**src/rtl/hilo_seq.sv**
```systemverilog
// hilo_seq: HI/LO register file with a 3-cycle multiplier and a
// 32-iteration restoring divider, plus the pipeline stall request
// for instructions that touch HI/LO while an operation is running.
module hilo_seq (
    input  logic        clk,
    input  logic        rst,
    input  logic        ex_valid,
    input  logic [2:0]  ex_op,
    input  logic [31:0] ex_a,
    input  logic [31:0] ex_b,
    input  logic        ex_rd_hl,
    input  logic        flush,
    output logic [31:0] hi,
    output logic [31:0] lo,
    output logic        busy,
    output logic        done,
    output logic        stall_out
);

    typedef enum logic [1:0] {
        S_IDLE = 2'd0,
        S_MUL  = 2'd1,
        S_DIV  = 2'd2,
        S_SIGN = 2'd3
    } state_t;

    localparam logic [2:0] OP_MULT  = 3'b001;
    localparam logic [2:0] OP_MULTU = 3'b010;
    localparam logic [2:0] OP_DIV   = 3'b011;
    localparam logic [2:0] OP_DIVU  = 3'b100;
    localparam logic [2:0] OP_MTHI  = 3'b101;
    localparam logic [2:0] OP_MTLO  = 3'b110;

    state_t      state_q, state_d;
    logic [5:0]  cnt_q, cnt_d;
    logic [31:0] hi_q, hi_d;
    logic [31:0] lo_q, lo_d;
    logic        busy_q, busy_d;
    logic        done_q, done_d;
    logic        sgn_q, sgn_d;      // signed multiply
    logic [31:0] a_q, a_d;          // raw rs operand
    logic [31:0] b_q, b_d;          // raw rt operand (multiplier)
    logic [63:0] prod_q, prod_d;
    logic [31:0] rem_q, rem_d;      // partial remainder
    logic [31:0] quo_q, quo_d;      // dividend shifting out / quotient shifting in
    logic [31:0] dvs_q, dvs_d;      // divisor magnitude
    logic        qneg_q, qneg_d;
    logic        rneg_q, rneg_d;
    logic        dz_q, dz_d;

    // Operand magnitudes for the divider, taken straight from EX at accept.
    logic        div_signed;
    logic [31:0] abs_a;
    logic [31:0] abs_b;
    assign div_signed = (ex_op == OP_DIV);
    assign abs_a      = (div_signed && ex_a[31]) ? (32'd0 - ex_a) : ex_a;
    assign abs_b      = (div_signed && ex_b[31]) ? (32'd0 - ex_b) : ex_b;

    // 64x64 multiply of extended operands; the low 64 bits are the exact
    // product for both signed and unsigned interpretations.
    logic [63:0] mul_a64;
    logic [63:0] mul_b64;
    logic [63:0] prod_full;
    assign mul_a64   = {{32{sgn_q & a_q[31]}}, a_q};
    assign mul_b64   = {{32{sgn_q & b_q[31]}}, b_q};
    assign prod_full = mul_a64 * mul_b64;

    // One restoring step: shift in the next dividend bit and try a subtract.
    logic [32:0] rem_shift;
    logic [32:0] trial;
    assign rem_shift = {rem_q, quo_q[31]};
    assign trial     = rem_shift - {1'b0, dvs_q};

    // Sign fixup results; divide by zero bypasses the fixup entirely.
    logic [31:0] q_final;
    logic [31:0] r_final;
    assign q_final = dz_q ? 32'hFFFF_FFFF : (qneg_q ? (32'd0 - quo_q) : quo_q);
    assign r_final = dz_q ? a_q           : (rneg_q ? (32'd0 - rem_q) : rem_q);

    // Next-state and datapath computation for the whole sequencer.
    always_comb begin
        state_d = state_q;
        cnt_d   = cnt_q;
        hi_d    = hi_q;
        lo_d    = lo_q;
        busy_d  = busy_q;
        done_d  = 1'b0;
        sgn_d   = sgn_q;
        a_d     = a_q;
        b_d     = b_q;
        prod_d  = prod_q;
        rem_d   = rem_q;
        quo_d   = quo_q;
        dvs_d   = dvs_q;
        qneg_d  = qneg_q;
        rneg_d  = rneg_q;
        dz_d    = dz_q;

        case (state_q)
            S_IDLE: begin
                if (ex_valid && !flush) begin
                    case (ex_op)
                        OP_MULT, OP_MULTU: begin
                            a_d     = ex_a;
                            b_d     = ex_b;
                            sgn_d   = (ex_op == OP_MULT);
                            cnt_d   = 6'd0;
                            busy_d  = 1'b1;
                            state_d = S_MUL;
                        end
                        OP_DIV, OP_DIVU: begin
                            a_d     = ex_a;
                            quo_d   = abs_a;
                            dvs_d   = abs_b;
                            rem_d   = 32'd0;
                            qneg_d  = div_signed & (ex_a[31] ^ ex_b[31]);
                            rneg_d  = div_signed & ex_a[31];
                            dz_d    = (ex_b == 32'd0);
                            cnt_d   = 6'd0;
                            busy_d  = 1'b1;
                            state_d = S_DIV;
                        end
                        OP_MTHI: hi_d = ex_a;
                        OP_MTLO: lo_d = ex_a;
                        default: ;
                    endcase
                end
            end
            S_MUL: begin
                cnt_d = cnt_q + 6'd1;
                if (cnt_q == 6'd0) begin
                    prod_d = prod_full;
                end
                if (cnt_q == 6'd2) begin
                    hi_d    = prod_q[63:32];
                    lo_d    = prod_q[31:0];
                    cnt_d   = 6'd0;
                    busy_d  = 1'b0;
                    done_d  = 1'b1;
                    state_d = S_IDLE;
                end
            end
            S_DIV: begin
                cnt_d = cnt_q + 6'd1;
                if (!trial[32]) begin
                    rem_d = trial[31:0];
                    quo_d = {quo_q[30:0], 1'b1};
                end else begin
                    rem_d = rem_shift[31:0];
                    quo_d = {quo_q[30:0], 1'b0};
                end
                if (cnt_q == 6'd31) begin
                    cnt_d   = 6'd0;
                    state_d = S_SIGN;
                end
            end
            S_SIGN: begin
                hi_d    = r_final;
                lo_d    = q_final;
                busy_d  = 1'b0;
                done_d  = 1'b1;
                state_d = S_IDLE;
            end
            default: state_d = S_IDLE;
        endcase
    end

    // State register; reset wins over any operation in flight.
    always_ff @(posedge clk) begin
        if (rst) begin
            state_q <= S_IDLE;
            cnt_q   <= 6'd0;
            hi_q    <= 32'd0;
            lo_q    <= 32'd0;
            busy_q  <= 1'b0;
            done_q  <= 1'b0;
            sgn_q   <= 1'b0;
            a_q     <= 32'd0;
            b_q     <= 32'd0;
            prod_q  <= 64'd0;
            rem_q   <= 32'd0;
            quo_q   <= 32'd0;
            dvs_q   <= 32'd0;
            qneg_q  <= 1'b0;
            rneg_q  <= 1'b0;
            dz_q    <= 1'b0;
        end else begin
            state_q <= state_d;
            cnt_q   <= cnt_d;
            hi_q    <= hi_d;
            lo_q    <= lo_d;
            busy_q  <= busy_d;
            done_q  <= done_d;
            sgn_q   <= sgn_d;
            a_q     <= a_d;
            b_q     <= b_d;
            prod_q  <= prod_d;
            rem_q   <= rem_d;
            quo_q   <= quo_d;
            dvs_q   <= dvs_d;
            qneg_q  <= qneg_d;
            rneg_q  <= rneg_d;
            dz_q    <= dz_d;
        end
    end

    assign hi   = hi_q;
    assign lo   = lo_q;
    assign busy = busy_q;
    assign done = done_q;

    // Hold the front end only for HI/LO readers and HI/LO-writing ops.
    assign stall_out = busy_q & ex_valid &
                       (ex_rd_hl | ((ex_op != 3'b000) && (ex_op != 3'b111)));

endmodule
```
**config.mk**
```make
export PLATFORM = ihp-sg13g2
export DESIGN_NAME = hilo_seq
export DESIGN_NICKNAME = d
export VERILOG_FILES = /design/src/rtl/hilo_seq.sv
export SDC_FILE = /design/constraint.sdc
export NUM_CORES = 2
export LEC_CHECK = 0
export BUFFER_PORTS_ARGS = -buffer_cell sg13g2_buf_2
export CAP_MARGIN = 25
export CORE_UTILIZATION = 40
export DETAILED_ROUTE_END_ITERATION = 10
export PLACE_DENSITY = 0.55
export SYNTH_ARGS = -nofsm -noshare
export SYNTH_HDL_FRONTEND = slang
export SYNTH_SLANG_ARGS = --single-unit
```
**constraint.sdc**
```tcl
create_clock -name clk -period 7.55 [get_ports clk]
set_input_delay 1.1325 -clock clk [delete_from_list [all_inputs] [get_ports clk]]
set_output_delay 1.1325 -clock clk [all_outputs]
set_load 0.02 [all_outputs]
```
==> results.txt <==
outcome = finished, final reports clean
Die Area = 378,000 sq um
r2r setup slk = 600 ps
vias in the first global route = 70,252
Hold WS = 281 ps
Req. time, crit path = 7730 ps
placed cells = 11,912
crit-path max cell delay = 370 ps
syn avg cell area = 11.2 sq um
P_sw = 1.19 mW
Max Transition Viols Final = 0
P_int = 3.46 mW
Clock Pin Slew Worst Setup and Hold Paths = 30 ps
detailed-route wire length = 342 mm
XOR/XNOR Fraction of Synth Area = 26.6%
power per cell area = 34.9 nW/um^2
critical path arrival = 7130 ps
worst reg-to-reg path cell count = 46
Flop pwr share = 48.9%
Achievable Freq = 144 MHz
HP Class = flip-flop to flip-flop
clock sink total = 302
ys flop type = dfrbpq_1
TritonCTS clock tree = built
Power Total = 4.66 mW
maximum number of pins on one net before global-route repair = 9
Synth area leaders = xnor2_1 20%, dfrbpq_1 11%, nand2_1 11%
Post-Route Utilization = 39.8%
Routed Antenna Nets = 0
cts hold-fix bufs = 0
Simple-Gate Fraction of Synth Area = 29.5%
post-synthesis compound-gate area fraction = 18.7%
CP Class = flip-flop to flip-flop
GPL Wtd Cong = 0.508
DR WL Metal3 = 146 mm
Cells after Synth = 12,009
Net Sw Frac = 25.5%
CP most frequent cell = o21ai_1
Root Driver = buf_16
RSZ-0062 raised after global routing = true
std cell rows = 153
Synth-to-Final Area Change = -0.805%
CTS Buf Count = 48
Peak VDD IR = 2.16 mV
Tap Count = 0
share of cells above drive strength 1 = 4.67%
Worst setup SP type = flip-flop
Worst Tran Pin Value = 945 ps
fillcell total = 22,386
I/O Buffers = 138
final net count = 12,287
minimum clock period = 6950 ps
largest family of logic cells by synthesized area = simple AND/OR/NAND/NOR gates
max-fanout violation count = 0
1st-iter DRT viols = 5,105
Global Route Usage Sum = 11.1%
Final setup viols = 0
Max Cap Viol = 0
CORE AREA = 335,000 sq um
Post-synth top cells = 2,031 x nand2_1, 1,882 x xnor2_1, 1,144 x o21ai_1, 1,083 x nor2_1, 916 x a21oi_1
PnR worst setup slack = 597 ps
slowest cell on the critical path = dfrbpq_1
H-tree Lvls = 3
DR vias = 76,487
register area share after synthesis = 11.0%
Die Y-Extent = 615 um
post-DP HPWL = 293 mm
Comb pwr share = 18.0%
Via density = 6.26
Non-Filler Instances = 12,221
largest area contributor in the netlist = xnor2_1
P_leak = 13,000 nW
worst-path fanout max = 8
die width = 615 um
post-synthesis mux area share = 0.836%
Metal4 routed WL = 21.4 mm
library cells used by synthesis = 44
endpoints failing hold = 0
register area = 14,800 sq um
first-pass GRT wire length = 502 mm
Worst R2R Start = b_q[6]
yosys warns = 1
pre-CTS WS = 182 ps
Initial Util = 40.2%
Skew-Pair Late Insertion Delay = 330 ps
worst rel slew slack = 62.3%
CP top delay family = compound AO/OA/AOI/OAI gates
WL Metal2 = 174 mm
#FFs+latches synth = 302
Fin Clk Skew = 33.1 ps
Top Ports = 139
area of the multi-input gates = 102,000 sq um
deepest clock path buffer count = 3
Detailed Routing Iterations Pass 1 = 5
worst path bufs/invs = 7
Clk pwr share = 33.1%
r2r endpoint = prod_q[63]
Hold Crit Start = rem_q[17]
CP Capture Type = flip-flop
gr ovfl total = 0
hold endpoint = rem_q[17]
Post-Syn Area = 135,000 sq um
fin crit share = 92.1%
hold path cells = 2
DR WL/cell = 28.0 um
initial antenna violation count = 3
DRC viols = 0
Yosys top cell area share = 20.3%
most frequent cell after synthesis = nand2_1
-- worst register-to-register path: cells and delay by family, from the launching register on --
family          cells  stage delay [ps]
xor+xnor            3              490
flops               1              370
simple gates        9             1140
compound gates     27             3790
buf+inv             7             1010
-- logic make-up after synthesis --
family          after synthesis
xor+xnor                   2465
other cells                   1
simple gates               4841
buf+inv                    1751
mux                          62
compound gates             2587
flops                       302
-- final cells by class --
type / instances / share of cell area, %
Inverter: 288 / 1.18
Clock buffer: 49 / 1.67
Sequential cell: 302 / 11.1
Multi-Input combinational cell: 9955 / 76.3
Timing Repair Buffer: 1318 / 8.06
Clock inverter: 4 / 0.0245
Antenna cell: 3 / 0.0122
Tie cell: 302 / 1.64
-- power by group through the flow --
stage | combinational, mW | sequential (mW) | clock [mW]
final | 0.839 | 2.28 | 1.54
after global routing | 0.923 | 2.28 | 1.62
after CTS | 0.817 | 2.28 | 1.55
after detailed placement | 0.814 | 2.30 | 0
after global placement | 0.803 | 2.30 | 0
after floorplan | 0.662 | 2.27 | 0
-- how the worst max path moves through the flow --
stage / cells past startpoint / end / startpoint / slack [ps]
floorplan: 50 / prod_q[62] / b_q[5] / 2090
global placement: 43 / prod_q[63] / b_q[7] / 310
detailed placement: 43 / prod_q[63] / a_q[2] / 180
CTS: 43 / prod_q[63] / a_q[2] / 120
global route: 46 / prod_q[62] / b_q[5] / -40
finish: 46 / prod_q[63] / b_q[6] / 600
-- repair_timing --
| action | in CTS | in global routing |
|---|---|---|
| setup endpoints to repair | 0 | 7 |
| setup buffers | 0 | 254 |
| gates resized for setup | 0 | 90 |
-- placed cells by master (no fill, tap or decap), drive strengths merged, types with 292 or more instances in the layout --
| master | netlist | final |
|---|---|---|
| a21oi | 942 | 942 |
| and2 | 308 | 308 |
| buf | 1463 | 1367 |
| dfrbpq | 302 | 302 |
| inv | 288 | 292 |
| nand2 | 2065 | 2065 |
| nor2 | 1093 | 1093 |
| o21ai | 1144 | 1144 |
| tiehi | 1 | 302 |
| xnor2 | 1882 | 1882 |
| xor2 | 583 | 583 |
-- sequential cells by signal (all words and copies together) (netlist names), 2 cells and up --
signal,flops
dvs_q,32
prod_q,64
cnt_q,6
hi,32
a_q,32
state_q,2
rem_q,32
quo_q,32
b_q,32
lo,32
-- per-stage QoR --
step           cell area (sq um)  setup TNS [ps]
4_1_cts                   131000               0
6_report                  133000               0
3_3_place_gp              129000               0
3_5_place_dp              129000               0
2_1_floorplan             137000               0
5_1_grt                   133000           -77.7
-- per-layer routing --
metal / up-vias / part of all wire (%) / global-route usage [%]
Metal1: 38979 / - / -
Metal2: 34846 / 51 / 27.1
Metal3: 2615 / 43 / 17.5
Metal4: 47 / 6.3 / 0.629
Metal5: - / 0.22 / 0.0400
(Power assumes the default switching activity.)
